$ cat src/rtl/pipe_ctrl_pkg.sv
// Shared types and constants for the pipeline stall/flush sequencer.
package pipe_ctrl_pkg;

  localparam int unsigned REG_AW_DEF     = 5;
  localparam int unsigned TMO_CYCLES_DEF = 256;
  localparam int unsigned CNT_W_DEF      = 32;

  // Register x0 is hard-wired to zero, so a load into it never creates a hazard
  localparam int unsigned X0_IDX = 0;

  typedef enum logic {
    MEM_IDLE = 1'b0,
    MEM_BUSY = 1'b1
  } mem_state_t;

  // Per-cycle controls sent to IF/ID, the PC and ID/EX
  typedef struct packed {
    logic stall;
    logic flush;
    logic pc_write;
    logic bubble;
  } hz_ctrl_t;

endpackage

$ cat src/rtl/pipeline_hazard_ctrl_if.sv
// Stage-signal bundle between the pipeline datapath and the hazard sequencer.
interface pipeline_hazard_ctrl_if #(
  parameter int unsigned REG_AW = 5,
  parameter int unsigned CNT_W  = 32
);

  logic [REG_AW-1:0] ID_rs1_i;
  logic [REG_AW-1:0] ID_rs2_i;
  logic [REG_AW-1:0] EX_rd_i;
  logic              EX_MemRead_i;
  logic              branch_taken_i;
  logic              mem_req_i;
  logic              mem_ack_i;

  logic              mem_start_o;
  logic              MemStall_o;
  logic              stall_o;
  logic              flush_o;
  logic              PC_write_o;
  logic              ID_EX_bubble_o;
  logic              mem_tmo_o;
  logic [CNT_W-1:0]  stall_cnt_o;

  // Datapath side: supplies stage information, consumes controls
  modport master (
    output ID_rs1_i, ID_rs2_i, EX_rd_i, EX_MemRead_i, branch_taken_i,
           mem_req_i, mem_ack_i,
    input  mem_start_o, MemStall_o, stall_o, flush_o, PC_write_o,
           ID_EX_bubble_o, mem_tmo_o, stall_cnt_o
  );

  // Sequencer side
  modport slave (
    input  ID_rs1_i, ID_rs2_i, EX_rd_i, EX_MemRead_i, branch_taken_i,
           mem_req_i, mem_ack_i,
    output mem_start_o, MemStall_o, stall_o, flush_o, PC_write_o,
           ID_EX_bubble_o, mem_tmo_o, stall_cnt_o
  );

endinterface

$ cat src/rtl/mem_stall_fsm.sv
// Freezes the pipeline while a multi-cycle data-memory access is outstanding,
// with a sticky timeout when the memory never acknowledges.
module mem_stall_fsm
  import pipe_ctrl_pkg::*;
#(
  parameter int unsigned TMO_CYCLES = TMO_CYCLES_DEF
) (
  input  logic clk_i,
  input  logic rst_i,
  input  logic mem_req_i,
  input  logic mem_ack_i,
  output logic mem_start_o,
  output logic MemStall_o,
  output logic mem_tmo_o
);

  localparam int unsigned      TMO_W    = $clog2(TMO_CYCLES);
  localparam logic [TMO_W-1:0] TMO_LAST = TMO_W'(TMO_CYCLES - 1);

  mem_state_t       state_q, state_d;
  logic [TMO_W-1:0] tmo_cnt_q, tmo_cnt_d;
  logic             tmo_q, tmo_d;

  // State, timeout counter and sticky error flag
  always_ff @(posedge clk_i or negedge rst_i) begin
    if (!rst_i) begin
      state_q   <= MEM_IDLE;
      tmo_cnt_q <= '0;
      tmo_q     <= 1'b0;
    end else begin
      state_q   <= state_d;
      tmo_cnt_q <= tmo_cnt_d;
      tmo_q     <= tmo_d;
    end
  end

  // Next state and stall outputs; the ack cycle is still spent in MEM_BUSY so
  // the same MEM instruction is never restarted, and a stray ack in idle is ignored
  always_comb begin
    state_d     = state_q;
    tmo_cnt_d   = '0;
    tmo_d       = tmo_q;
    mem_start_o = 1'b0;
    MemStall_o  = 1'b0;
    case (state_q)
      MEM_IDLE: begin
        if (mem_req_i) begin
          mem_start_o = 1'b1;
          MemStall_o  = 1'b1;
          state_d     = MEM_BUSY;
        end
      end
      MEM_BUSY: begin
        MemStall_o = ~mem_ack_i;
        if (mem_ack_i) begin
          state_d = MEM_IDLE;
        end else if (tmo_cnt_q == TMO_LAST) begin
          tmo_d   = 1'b1;
          state_d = MEM_IDLE;
        end else begin
          tmo_cnt_d = tmo_cnt_q + TMO_W'(1);
        end
      end
      default: state_d = MEM_IDLE;
    endcase
  end

  assign mem_tmo_o = tmo_q;

endmodule

$ cat src/rtl/pipeline_hazard_ctrl.sv
// Central stall/flush sequencer: load-use detection, branch flush, memory
// freeze priority and a stall-cycle performance counter.
module pipeline_hazard_ctrl
  import pipe_ctrl_pkg::*;
#(
  parameter int unsigned REG_AW     = REG_AW_DEF,
  parameter int unsigned TMO_CYCLES = TMO_CYCLES_DEF,
  parameter int unsigned CNT_W      = CNT_W_DEF
) (
  input logic                  clk_i,
  input logic                  rst_i,
  pipeline_hazard_ctrl_if.slave bus
);

  logic             mem_start_c;
  logic             mem_stall_c;
  logic             mem_tmo;
  logic             hz_c;
  hz_ctrl_t         ctrl_c;
  logic [CNT_W-1:0] stall_cnt_q;

  // Memory-access freeze sequencer
  mem_stall_fsm #(
    .TMO_CYCLES (TMO_CYCLES)
  ) u_mem_fsm (
    .clk_i       (clk_i),
    .rst_i       (rst_i),
    .mem_req_i   (bus.mem_req_i),
    .mem_ack_i   (bus.mem_ack_i),
    .mem_start_o (mem_start_c),
    .MemStall_o  (mem_stall_c),
    .mem_tmo_o   (mem_tmo)
  );

  // Load in EX feeding a source of the instruction in ID
  assign hz_c = bus.EX_MemRead_i
             && (bus.EX_rd_i != REG_AW'(X0_IDX))
             && ((bus.EX_rd_i == bus.ID_rs1_i) || (bus.EX_rd_i == bus.ID_rs2_i));

  // Priority: memory freeze, then load-use stall, then branch flush; a branch
  // waiting on a load is re-evaluated once the stall clears
  always_comb begin
    ctrl_c          = '0;
    ctrl_c.pc_write = 1'b1;
    if (mem_stall_c) begin
      ctrl_c.pc_write = 1'b0;
    end else if (hz_c) begin
      ctrl_c.stall    = 1'b1;
      ctrl_c.bubble   = 1'b1;
      ctrl_c.pc_write = 1'b0;
    end else if (bus.branch_taken_i) begin
      ctrl_c.flush = 1'b1;
    end
  end

  // Stall-cycle counter, wraps naturally at its width
  always_ff @(posedge clk_i or negedge rst_i) begin
    if (!rst_i) begin
      stall_cnt_q <= '0;
    end else if (mem_stall_c || ctrl_c.stall) begin
      stall_cnt_q <= stall_cnt_q + CNT_W'(1);
    end
  end

  assign bus.mem_start_o    = mem_start_c;
  assign bus.MemStall_o     = mem_stall_c;
  assign bus.stall_o        = ctrl_c.stall;
  assign bus.flush_o        = ctrl_c.flush;
  assign bus.PC_write_o     = ctrl_c.pc_write;
  assign bus.ID_EX_bubble_o = ctrl_c.bubble;
  assign bus.mem_tmo_o      = mem_tmo;
  assign bus.stall_cnt_o    = stall_cnt_q;

endmodule

$ cat src/flat_wrapper.sv
// flat-port wrapper written by rule: the top's interface ports become plain ports
module pipeline_hazard_ctrl_flat import pipe_ctrl_pkg::*;
#(
  parameter int unsigned REG_AW     = REG_AW_DEF,
  parameter int unsigned TMO_CYCLES = TMO_CYCLES_DEF,
  parameter int unsigned CNT_W      = CNT_W_DEF
)
  (clk_i, rst_i, bus_ID_rs1_i, bus_ID_rs2_i, bus_EX_rd_i, bus_EX_MemRead_i, bus_branch_taken_i, bus_mem_req_i, bus_mem_ack_i, bus_mem_start_o, bus_MemStall_o, bus_stall_o, bus_flush_o, bus_PC_write_o, bus_ID_EX_bubble_o, bus_mem_tmo_o, bus_stall_cnt_o);
  pipeline_hazard_ctrl_if #(.REG_AW(REG_AW), .CNT_W(CNT_W)) bus_i ();
  input logic clk_i;
  input logic rst_i;
  input wire logic [$bits(bus_i.ID_rs1_i)-1:0] bus_ID_rs1_i;
  input wire logic [$bits(bus_i.ID_rs2_i)-1:0] bus_ID_rs2_i;
  input wire logic [$bits(bus_i.EX_rd_i)-1:0] bus_EX_rd_i;
  input wire logic [$bits(bus_i.EX_MemRead_i)-1:0] bus_EX_MemRead_i;
  input wire logic [$bits(bus_i.branch_taken_i)-1:0] bus_branch_taken_i;
  input wire logic [$bits(bus_i.mem_req_i)-1:0] bus_mem_req_i;
  input wire logic [$bits(bus_i.mem_ack_i)-1:0] bus_mem_ack_i;
  output wire logic [$bits(bus_i.mem_start_o)-1:0] bus_mem_start_o;
  output wire logic [$bits(bus_i.MemStall_o)-1:0] bus_MemStall_o;
  output wire logic [$bits(bus_i.stall_o)-1:0] bus_stall_o;
  output wire logic [$bits(bus_i.flush_o)-1:0] bus_flush_o;
  output wire logic [$bits(bus_i.PC_write_o)-1:0] bus_PC_write_o;
  output wire logic [$bits(bus_i.ID_EX_bubble_o)-1:0] bus_ID_EX_bubble_o;
  output wire logic [$bits(bus_i.mem_tmo_o)-1:0] bus_mem_tmo_o;
  output wire logic [$bits(bus_i.stall_cnt_o)-1:0] bus_stall_cnt_o;
  assign bus_i.ID_rs1_i = bus_ID_rs1_i;
  assign bus_i.ID_rs2_i = bus_ID_rs2_i;
  assign bus_i.EX_rd_i = bus_EX_rd_i;
  assign bus_i.EX_MemRead_i = bus_EX_MemRead_i;
  assign bus_i.branch_taken_i = bus_branch_taken_i;
  assign bus_i.mem_req_i = bus_mem_req_i;
  assign bus_i.mem_ack_i = bus_mem_ack_i;
  assign bus_mem_start_o = bus_i.mem_start_o;
  assign bus_MemStall_o = bus_i.MemStall_o;
  assign bus_stall_o = bus_i.stall_o;
  assign bus_flush_o = bus_i.flush_o;
  assign bus_PC_write_o = bus_i.PC_write_o;
  assign bus_ID_EX_bubble_o = bus_i.ID_EX_bubble_o;
  assign bus_mem_tmo_o = bus_i.mem_tmo_o;
  assign bus_stall_cnt_o = bus_i.stall_cnt_o;
  pipeline_hazard_ctrl #(.REG_AW(REG_AW), .TMO_CYCLES(TMO_CYCLES), .CNT_W(CNT_W)) u_core (.clk_i(clk_i), .rst_i(rst_i), .bus(bus_i));
endmodule
$ cat config.mk
export PLATFORM = ihp-sg13g2
export DESIGN_NAME = pipeline_hazard_ctrl_flat
export DESIGN_NICKNAME = d
export VERILOG_FILES = /design/src/rtl/pipe_ctrl_pkg.sv /design/src/rtl/pipeline_hazard_ctrl_if.sv /design/src/rtl/mem_stall_fsm.sv /design/src/rtl/pipeline_hazard_ctrl.sv /design/src/flat_wrapper.sv
export SDC_FILE = /design/constraint.sdc
export NUM_CORES = 1
export LEC_CHECK = 0
export ABC_CLOCK_PERIOD_IN_PS = 2000
export BUFFER_PORTS_ARGS = -buffer_cell sg13g2_buf_2
export CAP_MARGIN = 30
export CELL_PAD_IN_SITES_DETAIL_PLACEMENT = 0
export CELL_PAD_IN_SITES_GLOBAL_PLACEMENT = 1
export CORE_MARGIN = 20
export CORE_UTILIZATION = 39
export CTS_BUF_LIST = sg13g2_buf_2
export CTS_CLUSTER_SIZE = 4
export DETAILED_ROUTE_END_ITERATION = 8
export PLACE_DENSITY_LB_ADDON = 0.1
export SLEW_MARGIN = 15
export SYNTH_ARGS = -nofsm -noshare
export SYNTH_HDL_FRONTEND = slang
export SYNTH_SLANG_ARGS = --single-unit
$ cat constraint.sdc
create_clock -name clk_i -period 2 [get_ports clk_i]
set_input_delay 0.6 -clock clk_i [delete_from_list [all_inputs] [get_ports clk_i]]
set_output_delay 0.6 -clock clk_i [all_outputs]
set_load 0.02 [all_outputs]
* Word level (Yosys, flattened, before mapping)
Index checks and enable logic that the tools add are counted.
Word-level totals: output and inout port bits 39, memories kept 0, register bits after elaboration 42, latch bits 0, bits in writable memories 0, bits in read-only memories 0, logic and storage cells 33
Operators by class: bitwise gates (word level) 2, shifts and indexed selects 0, add/subtract/negate cells 2, order comparisons 0, divide/modulo/power cells 0, reduce and logical (&&, ||, !) cells 6, mux-type cells 16, $mul 0, equal/unequal tests 3
Operator list (number):
- adder 32 x 1 -> 32 bit, second input constant | 1
- 2-to-1 mux 8 bit | 3
- == test 5 bit | 2
- 2-to-1 mux 1 bit | 9
- adder 8 x 1 -> 8 bit, second input constant | 1
- == test 8 bit, second input constant | 1
- nonzero test 5 bit | 1
- 2-to-1 mux 2 bit | 2
- case mux 1 bit (2 select lines) | 2
- AND reduction 3 bit | 1
- logical AND 1 bit | 2
- logical OR 1 bit | 2
- inverter 1 bit | 2

* Logic depth before layout (Yosys ltp)
Gate-level depths: netlist (run 1).
word-level depth 6, mapped depth 10

* By module
A second synthesis (run 1) with hierarchy kept.
Second synthesis, totals: cells, all modules 192, area, all modules 3793.8 µm²
By module, submodules not included:
- pipeline_hazard_ctrl | area each 2961.1 µm², sequential area each 1567.6 µm², times used 1, cells an instance 147
- mem_stall_fsm | area each 832.8 µm², sequential area each 489.9 µm², times used 1, cells an instance 45

* Worst setup path before layout (run 1)
Ideal clock, no wire load.
kind input port to output port, start point input bus_EX_rd_i[1], end point output bus_flush_o, path slack -0.126 ns, stages on the path 8, required time 1.400 ns, path buffers 2, arrival 1.526 ns, cell sequence xor2_1 -> nor3_1 -> a22oi_1 -> o21ai_1 -> buf_1 -> buf_2 -> inv_1 -> and2_1
On the way: cells in the longest elaborated chain, start to end 5
Ends and longest elaborated chain:
- from (decl) | RTL line flat_wrapper.sv:14 | input wire logic [$bits(bus_i.EX_rd_i)-1:0] bus_EX_rd_i;
- == test 5 bit / nonzero test 5 bit (equally long branches) | RTL line pipeline_hazard_ctrl.sv:38, pipeline_hazard_ctrl.sv:37
- logical OR 1 bit / logical AND 1 bit (equally long branches) | RTL line pipeline_hazard_ctrl.sv:38, pipeline_hazard_ctrl.sv:37
- logical AND 1 bit (*) | RTL line pipeline_hazard_ctrl.sv:38 | && ((bus.EX_rd_i == bus.ID_rs1_i) || (bus.EX_rd_i == bus.ID_rs2_i));
- 2-to-1 mux 1 bit (*) | RTL line pipeline_hazard_ctrl.sv:47 | end else if (hz_c) begin
- 2-to-1 mux 2 bit (*) | RTL line pipeline_hazard_ctrl.sv:45 | if (mem_stall_c) begin
- to (decl) | RTL line flat_wrapper.sv:22 | output wire logic [$bits(bus_i.flush_o)-1:0] bus_flush_o;
Mark *: on every way between the ends. The rest lies on a longest branch, timed or not.

* Worst setup path in the final report (run 1)
start point input bus_EX_rd_i[2], end point output bus_flush_o
The elaborated chain is that of the path after synthesis.

==> results.md, run 1 <==
Yosys:
- For this run, the number of Yosys warnings is 1.
- The sequential area share after synthesis is 54.94%.
- The mapped netlist covers 3745 um2.
- The number of nets in the synthesized netlist is between 200 and 250.
- A synthesized cell averages 20.03 um2.
- The number of cells produced by synthesis is 187.
- The synthesized netlist contains 24 unique library cells.
- The count of state elements after synthesis is 42.

Detailed routing:
- Using the TritonRoute via totals, the vias-per-cell ratio works out to 5.544.
- The routed length on Metal4 is 0 um.
- In the final routing, the length of wire on Metal2 measures approximately 3.4 mm.
- The sum of routed wire length over all layers is 6.851 mm.
- Wire segments on Metal3 add up to 3.459 mm in the final route.
- Before antenna repair, the detailed router went through 4 iterations.
- The routed layout has 1,508 vias.
- The DRC violations left is 0.
- The mean routed wirelength per cell is 25.19 um.
- The iteration-0 DRC count of the detailed router is just over 50.
- The count of nets left with antenna violations after detail routing is 0.

GRT:
- The via count of the first global-routing pass came to around 1,700.
- The remaining global-route overflow is 0.
- The maximum number of pins on one net before global-route repair is 9.
- The total global-route track usage is 5.109%.
- The number of antenna violations at the first check in global routing is 0.
- The first global-routing pass estimated 10.80 mm of wire.

STA:
- The final critical path takes up 99.08% of the cycle.
- The max-fanout violation count is 0.
- Derived from the worst setup path, the maximum achievable clock frequency is 0.5047 GHz.
- Setup repair after global routing could not meet its margin everywhere.
- At the pin with the least slew margin, the transition time is 0.2675 ns.
- The total setup violations reported at the end of the flow is 0.
- Clock skew on the completed layout was measured at 0.006238 ns.
- The count of final hold-check violations is 0.
- Setup slack closes at 0.01847 ns.
- The worst path in the final design needs a cycle of 1.982 ns, including I/O delays and setup.
- The number of slew-limit violations in the final report came to 0.
- The headroom to the max-slew limit is 89.33%.

Finish:
- The layout net count is 289.
- The ratio of cells with drive above 1 in the final layout is 27.94%.
- The layout-stage area growth over the synthesis result is 21.61%.
- Once layout is complete, the utilization of the core stands at 49.46%.
- The final non-filler cell total is 272.
- The repair_antennas step left the layout with diodes totalling 0.

Clock tree:
- The number of sinks driven by the clock tree is 42.
- In this run the number of H-tree levels came out at 3.
- The clock insertion delay at the later pin of the skew report is 0.26 ns.
- The cell at the root of the clock tree is buf_2.
- The clock input transition at the sequential cells of the worst setup and hold paths is about 0.060 ns.
- The clock tree from TritonCTS is built.
- No sink is reached through more buffers than the 2 on the longest clock path.
- Counting the buffers created by CTS gives 9.
- The hold buffer count at CTS is 0.

Status:
- The run finished with clean final reports.

Worst hold path:
- The worst hold path belongs to the class register to register.

Floorplanning:
- During I/O placement, the number of pins put on the boundary was 60.
- The count of standard-cell rows is 25.
- For this configuration, the core starts out at a cell density of 40.67%.
- The die extent in y is 138.0 um.
- In this run the horizontal extent of the chip is 138.0 um.
- The number of tap cells added at floorplan is 0.
- The die footprint is 19,040 um2.
- The area of the core is 9208 um2.

Run:
- The max-cap violation count is 0.

Critical path:
- The required time reported for the critical path endpoint is 1.40 ns.
- In this run the worst path has a maximum fanout of 3.
- The nature of the critical path startpoint is an input pin.
- The critical path data arrival time is 1.38 ns.
- The setup path with the least slack is of type input pin to primary output.
- The worst-case register-to-register setup slack is 0.35 ns.
- The critical path endpoint category is a primary output.

Place:
- The number of port buffers is roughly 60.
- Summed over all nets, the half-perimeter wirelength after detailed placement is around 5.2 mm.
- The cell count after placement is 256.
- At the placement stage, the worst setup path has a slack of -0.06820 ns.
- The routability-driven placement congestion ratio is 0.5801.

Power and ir drop:
- Summed over all cells, the static leakage comes to 312.4 nW.
- The highest ir drop seen on vdd is 4257 uV.
- Dividing total power by cell area gives a power density of 397.0 nW/um2.
-- area by class of cell --
| class | instances | area, um2 |
|---|---|---|
| Multi-Input combinational cell | 131 | 1531 |
| Inverter | 5 | 29.03 |
| Sequential cell | 42 | 2058 |
| Clock inverter | 6 | 32.66 |
| Clock buffer | 9 | 81.65 |
| Timing Repair Buffer | 79 | 821.9 |
| Fill cell | 550 | 4654 |
-- metrics by stage --
step                hold WS, ns  power, mW  cell area (um2)  setup TNS (ns)
floorplan                0.2704      1.434             3765               0
global placement         0.2707      1.531             4287        -0.06560
detailed placement       0.2713      1.531             4287         -0.1341
CTS                      0.2904      1.820             4503       -0.003914
global route             0.3028      1.878             4554         -0.1084
finish                   0.2854      1.808             4554               0
-- report_power, final --
| part | switching, mW | internal [mW] |
|---|---|---|
| sequential | 0.0462 | 1.22 |
| combinational | 0.133 | 0.119 |
| clock | 0.188 | 0.0979 |
-- metal layers --
layer   track usage, %  vias to the layer above  part of all wire (%)
Metal1               -                      828                     -
Metal2           11.50                      680                    49
Metal4               0                        0                     0
Metal3           9.157                        0                    50
Metal5               0                        -                     0
-- sequential cells by signal, summed over array words and instances, names as in the netlist --
signal                      cells
u_core.u_mem_fsm.tmo_cnt_q      8
u_core.bus.stall_cnt_o         32
u_core.u_mem_fsm.mem_tmo_o      1
u_core.u_mem_fsm.state_q        1
-- Yosys cell counts (all sizes together) --
cell type	count	share of area, %
nand2	12	2.3
buf	9	4.1
nor3	4	0.97
nand2b	3	0.73
xnor2	34	13
and4	8	3.1
inv	5	0.73
o21ai	4	0.97
nor2	12	2.3
dfrbpq	42	55
and3	6	2.0
xor2	15	5.8
nand3	15	3.6
or2	1	0.24
a22oi	1	0.29
and2	4	0.97
or4	1	0.39
nand3b	1	0.34
nand4	10	2.9
-- kinds of logic after synthesis --
family          count (synthesis)  share of synthesized area (%)
xor+xnor                       49                          18.99
compound gates                  5                          1.259
buf+inv                        14                          4.797
simple gates                   77                          20.01
flops                          42                          54.94
-- worst max-delay path, cell delays in order --
cell and delay [ns]:
buf_16 0.06, or4_1 0.20, o21ai_1 0.14, o21ai_1 0.08, buf_2 0.10, inv_2 0.03, and2_2 0.10, buf_8 0.07
-- timing repair --
action                     CTS  global route
setup endpoints to repair    3             4
gates resized for setup      8             3
setup buffers                1             1
pin swaps                    5             6
gates cloned                 0             0
-- cell usage in the layout, fill, tap and decap left out, drive strengths merged, types with 3 or more instances in the layout --
cell type and instances:
buf 88, o21ai 4, nand2 12, nor3 4, xnor2 34, and4 8, nand3 15, nor2 12
dfrbpq 42, and2 4, nand2b 3, xor2 15, inv 11, and3 6, nand4 10
-- worst paths after layout --
| path | start | endpoint | cells after the start |
|---|---|---|---|
| worst max-delay path | bus_EX_rd_i[2] | bus_flush_o | 8 |
| worst min-delay path | u_core.bus.stall_cnt_o[31] | u_core.bus.stall_cnt_o[31] | 1 |
| worst max register to register | u_core.bus.stall_cnt_o[0] | u_core.bus.stall_cnt_o[17] | 7 |
| worst min register to register | u_core.bus.stall_cnt_o[31] | u_core.bus.stall_cnt_o[31] | 1 |
| max in group asynchronous | rst_i | u_core.u_mem_fsm.tmo_cnt_q[3] | 3 |
| min in group asynchronous | rst_i | u_core.bus.stall_cnt_o[29] | 1 |
Note: power is estimated with default switching activity, not from simulation.
==> run 2, diff against run 1 <==
--- a/config.mk
+++ b/config.mk
@@ -15,7 +15,7 @@
 export CTS_BUF_LIST = sg13g2_buf_2
 export CTS_CLUSTER_SIZE = 4
 export DETAILED_ROUTE_END_ITERATION = 8
-export PLACE_DENSITY_LB_ADDON = 0.1
+export PLACE_DENSITY = 0.76
 export SLEW_MARGIN = 15
 export SYNTH_ARGS = -nofsm -noshare
 export SYNTH_HDL_FRONTEND = slang
==> results.md, run 2 (synthesized netlist as in run 1, its figures left out) <==
Clock tree:
- The clock input transition at the sequential cells of the worst setup and hold paths is 0.06 ns (about the same).
- The maximum buffer depth of the clock tree was 2 (unchanged).
- The hold buffer count at CTS is 0 (unchanged).
- The clock insertion delay at the later pin of the skew report is 0.26 ns (about the same).
- The clock tree from TritonCTS is built.
- The number of buffers inserted during clock tree synthesis is 9 (unchanged).
- The tree is rooted in a buf_2.
- The H-tree depth is 3 (unchanged).
- The number of sinks driven by the clock tree is 42 (unchanged).

Critical path:
- The critical path is of the input pin to primary output type.
- The length in cells of the worst reg-to-reg path was 8 (+1).
- The maximum net fanout on the critical path is 3 (unchanged).
- STA classifies the critical path startpoint as an input pin.
- The capturing point of the worst reg2reg path is u_core.bus.stall_cnt_o[20].
- The launching point of the worst reg2reg path is u_core.bus.stall_cnt_o[0].
- The worst-case register-to-register setup slack is 0.42 ns (+0.07 ns).
- The critical path data arrival time came to 1.38 ns (about the same).
- The worst setup path is captured at a primary output.
- The required time reported for the critical path endpoint is 1.40 ns (about the same).

Finish:
- The most frequent standard cell in the layout excluding fill and tap cells is buf_2.
- The number of inserted diodes is 0 (unchanged).
- The final cell utilization of the core is 49.75% (+0.30 points).
- The flip-flop count of the largest register after layout was 32 (unchanged).
- The ratio of cells with drive above 1 in the final layout is 28.94% (+1.0 points).
- The filler cell count was 534 (-2.9%).
- Relative to the synthesized area, the layout overhead comes to 22.34%.
- The area of all placed cells without fillers is 4581 um2 (+0.60%).
- The library cells used most frequently in the layout, excluding fill and tap cells, are 64 x buf_2, 42 x dfrbpq_1, 34 x xnor2_1.
- The layout net count is 290 (+0.35%).
- The final non-filler cell total is 273 (+0.37%).

GRT:
- The maximum number of pins on one net before global-route repair was 9 (unchanged).
- The total global-route track usage was 4.767% (-0.34 points).
- The wire length of the first global-routing pass came to 9.986 mm (-7.5%).
- The number of antenna violations at the first check in global routing is 0 (unchanged).
- The via count of the first global-routing pass was 1,583 (-7.8%).
- The remaining global-route overflow is 0 (unchanged).

Detailed routing:
- The first-pass detailed-route iteration total is 4 (unchanged).
- The DRC violations left was 0 (unchanged).
- The Metal3 routed wirelength is 2.977 mm (-14%).
- The iteration-0 DRC count of the detailed router is 27 (-47%).
- The detailed-routing wirelength on Metal2 is 3.477 mm (+2.5%).
- The count of nets left with antenna violations after detail routing came to 0 (unchanged).
- The total number of vias is 1,472 (-2.4%).
- The sum of routed wire length over all layers is 6.469 mm (-5.6%).
- The routed length on Metal4 came to 15 um (+15 um).
- The mean routed wirelength per cell was 23.70 um (-5.9%).
- The via count normalized by instance count came to 5.392 (-2.7%).

Worst hold path:
- In this run the most critical hold path is launched from u_core.bus.stall_cnt_o[31].
- The type of the most critical hold path is register to register.
- The number of stages on the worst hold path came to 1 (unchanged).
- The worst hold path terminates at u_core.bus.stall_cnt_o[31].

STA:
- Setup repair after global routing could not meet its margin everywhere.
- The max-fanout violation count was 0 (unchanged).
- The headroom to the max-slew limit came to 92.44% (+3.1 points).
- The number of slew-limit violations in the final report is 0 (unchanged).
- The final critical-path setup slack is 0.01989 ns (+0.001426 ns).
- The ratio of final minimum period to clock period is 99.01% (about the same).
- The achievable clock frequency was 0.5050 GHz (about the same).
- The transition time at the pin with the least slew margin is 0.1896 ns (-0.07791 ns).
- The worst hold margin was 0.2913 ns (+0.005936 ns).
- The total setup violations reported at the end of the flow came to 0 (unchanged).
- The count of final hold-check violations is 0 (unchanged).
- The final sum of negative setup slack was 0 ns (unchanged).
- The final clock skew was 0.006156 ns (-0.00008199 ns).
- The post-layout minimum cycle time is 1.980 ns (-0.001426 ns).

Floorplanning:
- The die extent in y is 138.0 um (unchanged).
- The die footprint is 19,040 um2 (unchanged).
- The number of primary I/O pins came to 60 (unchanged).
- The number of tap cells added at floorplan was 0 (unchanged).
- The count of standard-cell rows came to 25 (unchanged).
- The effective utilization at floorplan was 40.67% (unchanged).
- The die outline width is 138.0 um (unchanged).
- The area of the core is 9208 um2 (unchanged).

Run:
- The max-cap violation count is 0 (unchanged).

Place:
- The final HPWL from detailed placement is 5.008 mm (-4.5%).
- The routability-driven placement congestion ratio came to 0.5848 (+0.81%).
- The placement-stage worst setup slack is -0.02622 ns (+0.04198 ns).
- The number of port buffers is 59 (unchanged).
- The total placed instance area is 4298 um2 (+0.25%).
- The cell count after placement is 257 (+0.39%).

Power and ir drop:
- The power density over the cells is 394.4 nW/um2 (-0.65%).
- The total power is 1.807 mW (about the same).
- The highest ir drop seen on vdd was 3575 uV (-16%).
- The leakage component of the power came to 315.2 nW (+0.90%).

Status:
- The flow ran to the end, and the final reports show no timing, DRC or antenna violations.
==> run 2: changes by cell type in the layout (fill, tap and decap cells not counted) <==
cell   previous run  this run
buf_8             7         8
buf_2            62        64
buf_1            18        16
==> run 2: worst max path at each step <==
stage	endpoint	slack (ns)	from	cells past startpoint
2_1_floorplan	bus_flush_o	0.01	bus_EX_rd_i[1]	8
3_3_place_gp	bus_flush_o	-0.02	bus_EX_rd_i[1]	9
3_5_place_dp	bus_flush_o	-0.03	bus_EX_rd_i[0]	9
4_1_cts	bus_flush_o	-0.007	bus_EX_rd_i[0]	8
5_1_grt	bus_flush_o	-0.05	bus_EX_rd_i[4]	9
6_report	bus_flush_o	0.02	bus_EX_rd_i[2]	8
==> run 2: worst max-delay path: stages <==
cell,delay (ns)
buf_16,0.06
or4_1,0.20
o21ai_1,0.13
o21ai_1,0.08
buf_2,0.09
inv_2,0.03
and2_2,0.11
buf_8,0.07
==> run 2: power by group <==
part           switching (mW)  internal, mW
Combinational           0.133         0.125
Sequential             0.0453          1.22
Clock                   0.183        0.0979
Total                   0.361          1.45
==> run 2: metal layers <==
metal | vias up | track usage (%) | share of wire (%)
Metal5 | - | 0 | 0
Metal4 | 0 | 0 | 0.23
Metal3 | 8 | 7.787 | 46
Metal2 | 636 | 11.74 | 54
Metal1 | 828 | - | -
==> run 2: timing repair <==
| item | 4_1_cts | 5_1_grt |
|---|---|---|
| endpoints found under the setup margin | 4 | 4 |
| hold endpoints to repair | 0 | 0 |
| gates resized for setup | 4 | 9 |
| setup buffers | 0 | 1 |
| pin swaps | 5 | 10 |
==> run 2: cell type report <==
| type | count | area (um2) | area share, % |
|---|---|---|---|
| Clock inverter | 6 | 32.66 | 0.7129 |
| Clock buffer | 9 | 81.65 | 1.782 |
| Timing Repair Buffer | 80 | 849.1 | 18.53 |
| Inverter | 5 | 29.03 | 0.6337 |
| Multi-Input combinational cell | 131 | 1531 | 33.43 |
| Sequential cell | 42 | 2058 | 44.91 |
==> run 3, diff against run 2 <==
--- a/config.mk
+++ b/config.mk
@@ -8,7 +8,7 @@
 export ABC_CLOCK_PERIOD_IN_PS = 2000
 export BUFFER_PORTS_ARGS = -buffer_cell sg13g2_buf_2
 export CAP_MARGIN = 30
-export CELL_PAD_IN_SITES_DETAIL_PLACEMENT = 0
+export CELL_PAD_IN_SITES_DETAIL_PLACEMENT = 1
 export CELL_PAD_IN_SITES_GLOBAL_PLACEMENT = 1
 export CORE_MARGIN = 20
 export CORE_UTILIZATION = 39
==> results.md, run 3 (synthesized netlist as in run 1, its figures left out) <==
Clock tree:
- The H-tree depth is 3 (unchanged).
- The clock input transition at the sequential cells of the worst setup and hold paths is 0.07 ns (about the same).
- The number of sinks driven by the clock tree is 42 (unchanged).
- The maximum buffer depth of the clock tree came to 2 (unchanged).
- The clock tree from TritonCTS is built.
- The count of buffers added by post-CTS timing repair for setup is 0 (unchanged).
- The number of buffers inserted during clock tree synthesis is 9 (unchanged).
- The clock insertion delay at the later pin of the skew report is 0.26 ns (about the same).
- CTS placed an instance of buf_2 at the clock tree root.

Status:
- The flow ran to the end, and the final reports show no timing, DRC or antenna violations.

STA:
- The headroom to the max-slew limit is 92.52% (about the same).
- The count of final hold-check violations is 0 (unchanged).
- The total setup violations reported at the end of the flow is 0 (unchanged).
- Setup repair after global routing could not meet its margin everywhere.
- The max-fanout violation count is 0 (unchanged).
- The achievable clock frequency was 0.5033 GHz (-0.34%).
- The post-layout minimum cycle time was 1.987 ns (+0.006668 ns).
- The final clock skew was 0.01078 ns (+0.004620 ns).
- The transition time at the pin with the least slew margin is 0.1876 ns (-0.002033 ns).
- The number of slew-limit violations in the final report is 0 (unchanged).
- The ratio of final minimum period to clock period is 99.34% (+0.33 points).
- The final sum of negative setup slack is 0 ns (unchanged).
- The final critical-path setup slack was 0.01323 ns (-0.006668 ns).

GRT:
- The Metal4 track demand over resource is 0% (unchanged).
- The wire length of the first global-routing pass is 10.75 mm (+7.6%).
- The global routing stage identified its most utilized layer as Metal2.
- The maximum number of pins on one net before global-route repair came to 9 (unchanged).
- The Metal2 routing resource usage after global routing was 13.53% (+1.8 points).
- The number of antenna violations at the first check in global routing is 0 (unchanged).
- The total global-route track usage is 5.167% (+0.40 points).
- The remaining global-route overflow is 0 (unchanged).
- The via count of the first global-routing pass is 1,614 (+2.0%).
- The routing usage on Metal3 is 7.841% (+0.055 points).

Finish:
- The area of all placed cells without fillers came to 4632 um2 (+1.1%).
- The final non-filler cell total was 272 (-0.37%).
- The layout-stage area growth over the synthesis result is 23.69%.
- The top cell types in the final layout, fill and taps aside, are 63 x buf_2, 42 x dfrbpq_1, 34 x xnor2_1.
- The most frequent standard cell in the layout excluding fill and tap cells is buf_2.
- The flip-flop count of the largest register after layout is 32 (unchanged).
- The ratio of cells with drive above 1 in the final layout is 29.04% (+0.11 points).
- The number of inserted diodes is 0 (unchanged).
- The layout net count is 289 (-0.34%).
- The filler cell count came to 604 (+13%).

Floorplanning:
- The die footprint was 19,040 um2 (unchanged).
- The effective utilization at floorplan came to 40.67% (unchanged).
- The area of the core is 9208 um2 (unchanged).
- The die extent in y is 138.0 um (unchanged).
- The die outline width is 138.0 um (unchanged).
- The count of standard-cell rows is 25 (unchanged).
- The number of tap cells added at floorplan was 0 (unchanged).
- The number of primary I/O pins is 60 (unchanged).

Critical path:
- STA classifies the critical path endpoint as a primary output.
- The worst register-to-register path begins at u_core.bus.stall_cnt_o[0].
- The most critical setup path has its startpoint at bus_EX_rd_i[0].
- The required time reported for the critical path endpoint is 1.40 ns (about the same).
- The worst-case register-to-register setup slack is 0.41 ns (about the same).
- The critical path data arrival time came to 1.39 ns (about the same).
- The nature of the critical path startpoint is an input pin.
- The maximum net fanout on the critical path is 3 (unchanged).
- The critical path is of the input pin to primary output type.

Run:
- The max-cap violation count was 0 (unchanged).

Detailed routing:
- The total number of vias is 1,515 (+2.9%).
- The routed length on Metal4 is 28 um (+87%).
- The count of nets left with antenna violations after detail routing is 0 (unchanged).
- The DRC violations left came to 0 (unchanged).
- The via count normalized by instance count was 5.570 (+3.3%).
- The first-pass detailed-route iteration total was 4 (unchanged).
- The mean routed wirelength per cell was 26.51 um (+12%).
- The sum of routed wire length over all layers came to 7.210 mm (+11%).
- The iteration-0 DRC count of the detailed router is 41 (+52%).
- The Metal3 routed wirelength is 3.073 mm (+3.2%).
- The detailed-routing wirelength on Metal2 was 4.107 mm (+18%).

Worst hold path:
- The worst hold path begins at u_core.bus.stall_cnt_o[31].
- The tightest min-delay check is of the register to register type.

Place:
- The total placed instance area is 4298 um2 (unchanged).
- The number of port buffers came to 59 (unchanged).
- The cell count after placement came to 257 (unchanged).
- The placement-stage worst setup slack is -0.04131 ns (-0.01509 ns).
- The routability-driven placement congestion ratio is 0.5848 (unchanged).
- The final HPWL from detailed placement was 5.605 mm (+12%).

Power and ir drop:
- The highest ir drop seen on vdd is 5025 uV (+41%).
- The power density over the cells is 393.5 nW/um2 (-0.22%).
- The leakage component of the power came to 290.1 nW (-8.0%).
## run 3: cell types whose count changed in the layout (fill, tap and decap cells not counted), sizes merged
cell | previous run | this run
buf | 89 | 88
## run 3: power by group
part	total, mW	internal, mW	switching (mW)
clock	0.286	0.0980	0.188
combinational	0.265	0.129	0.136
sequential	1.27	1.22	0.0487
total	1.82	1.45	0.373
## run 3: layout make-up
type                    instances  area (um2)  share of cell area [%]
clock buffers                   9       81.65                   1.763
clock inverters                 6       32.66                  0.7051
multi-input cells             131        1531                   33.06
repair buffers                 79       899.9                   19.43
inverters                       5       29.03                  0.6267
flip-flops and latches         42        2058                   44.42
## run 3: metal layers
| layer | vias to the layer above | part of all wire (%) |
|---|---|---|
| Metal1 | 825 | - |
| Metal3 | 8 | 43 |
| Metal5 | - | 0 |
| Metal4 | 0 | 0.39 |
| Metal2 | 682 | 57 |
## run 3: worst max-delay path, stage by stage
cell,delay [ns]
buf_16,0.06
or4_1,0.20
o21ai_1,0.14
o21ai_1,0.08
buf_2,0.10
inv_2,0.03
and2_2,0.10
buf_8,0.07
## run 3: final timing paths
path	end	depth (start not counted)
setup / recovery	bus_flush_o	8
hold reg to reg	u_core.bus.stall_cnt_o[31]	1
setup reg to reg	u_core.bus.stall_cnt_o[30]	8
max in group asynchronous	u_core.bus.stall_cnt_o[0]	3
min in group asynchronous	u_core.bus.stall_cnt_o[24]	1
hold / removal	u_core.bus.stall_cnt_o[31]	1
## run 3: what timing repair did
item | 4_1_cts | 5_1_grt
resized for setup | 10 | 6
hold buffers | 0 | 0
pin swaps | 5 | 7
endpoints found under the setup margin | 4 | 4
## run 3: metrics by stage
step / total power, mW / hold slack [ns] / utilization [%]
after floorplan: 1.434 / 0.2704 / -
after global placement: 1.529 / 0.2690 / 46.68
after detailed placement: 1.535 / 0.2824 / 46.68
after CTS: 1.827 / 0.3016 / 49.20
after global routing: 1.893 / 0.3080 / 50.31
final: 1.823 / 0.2959 / 50.31
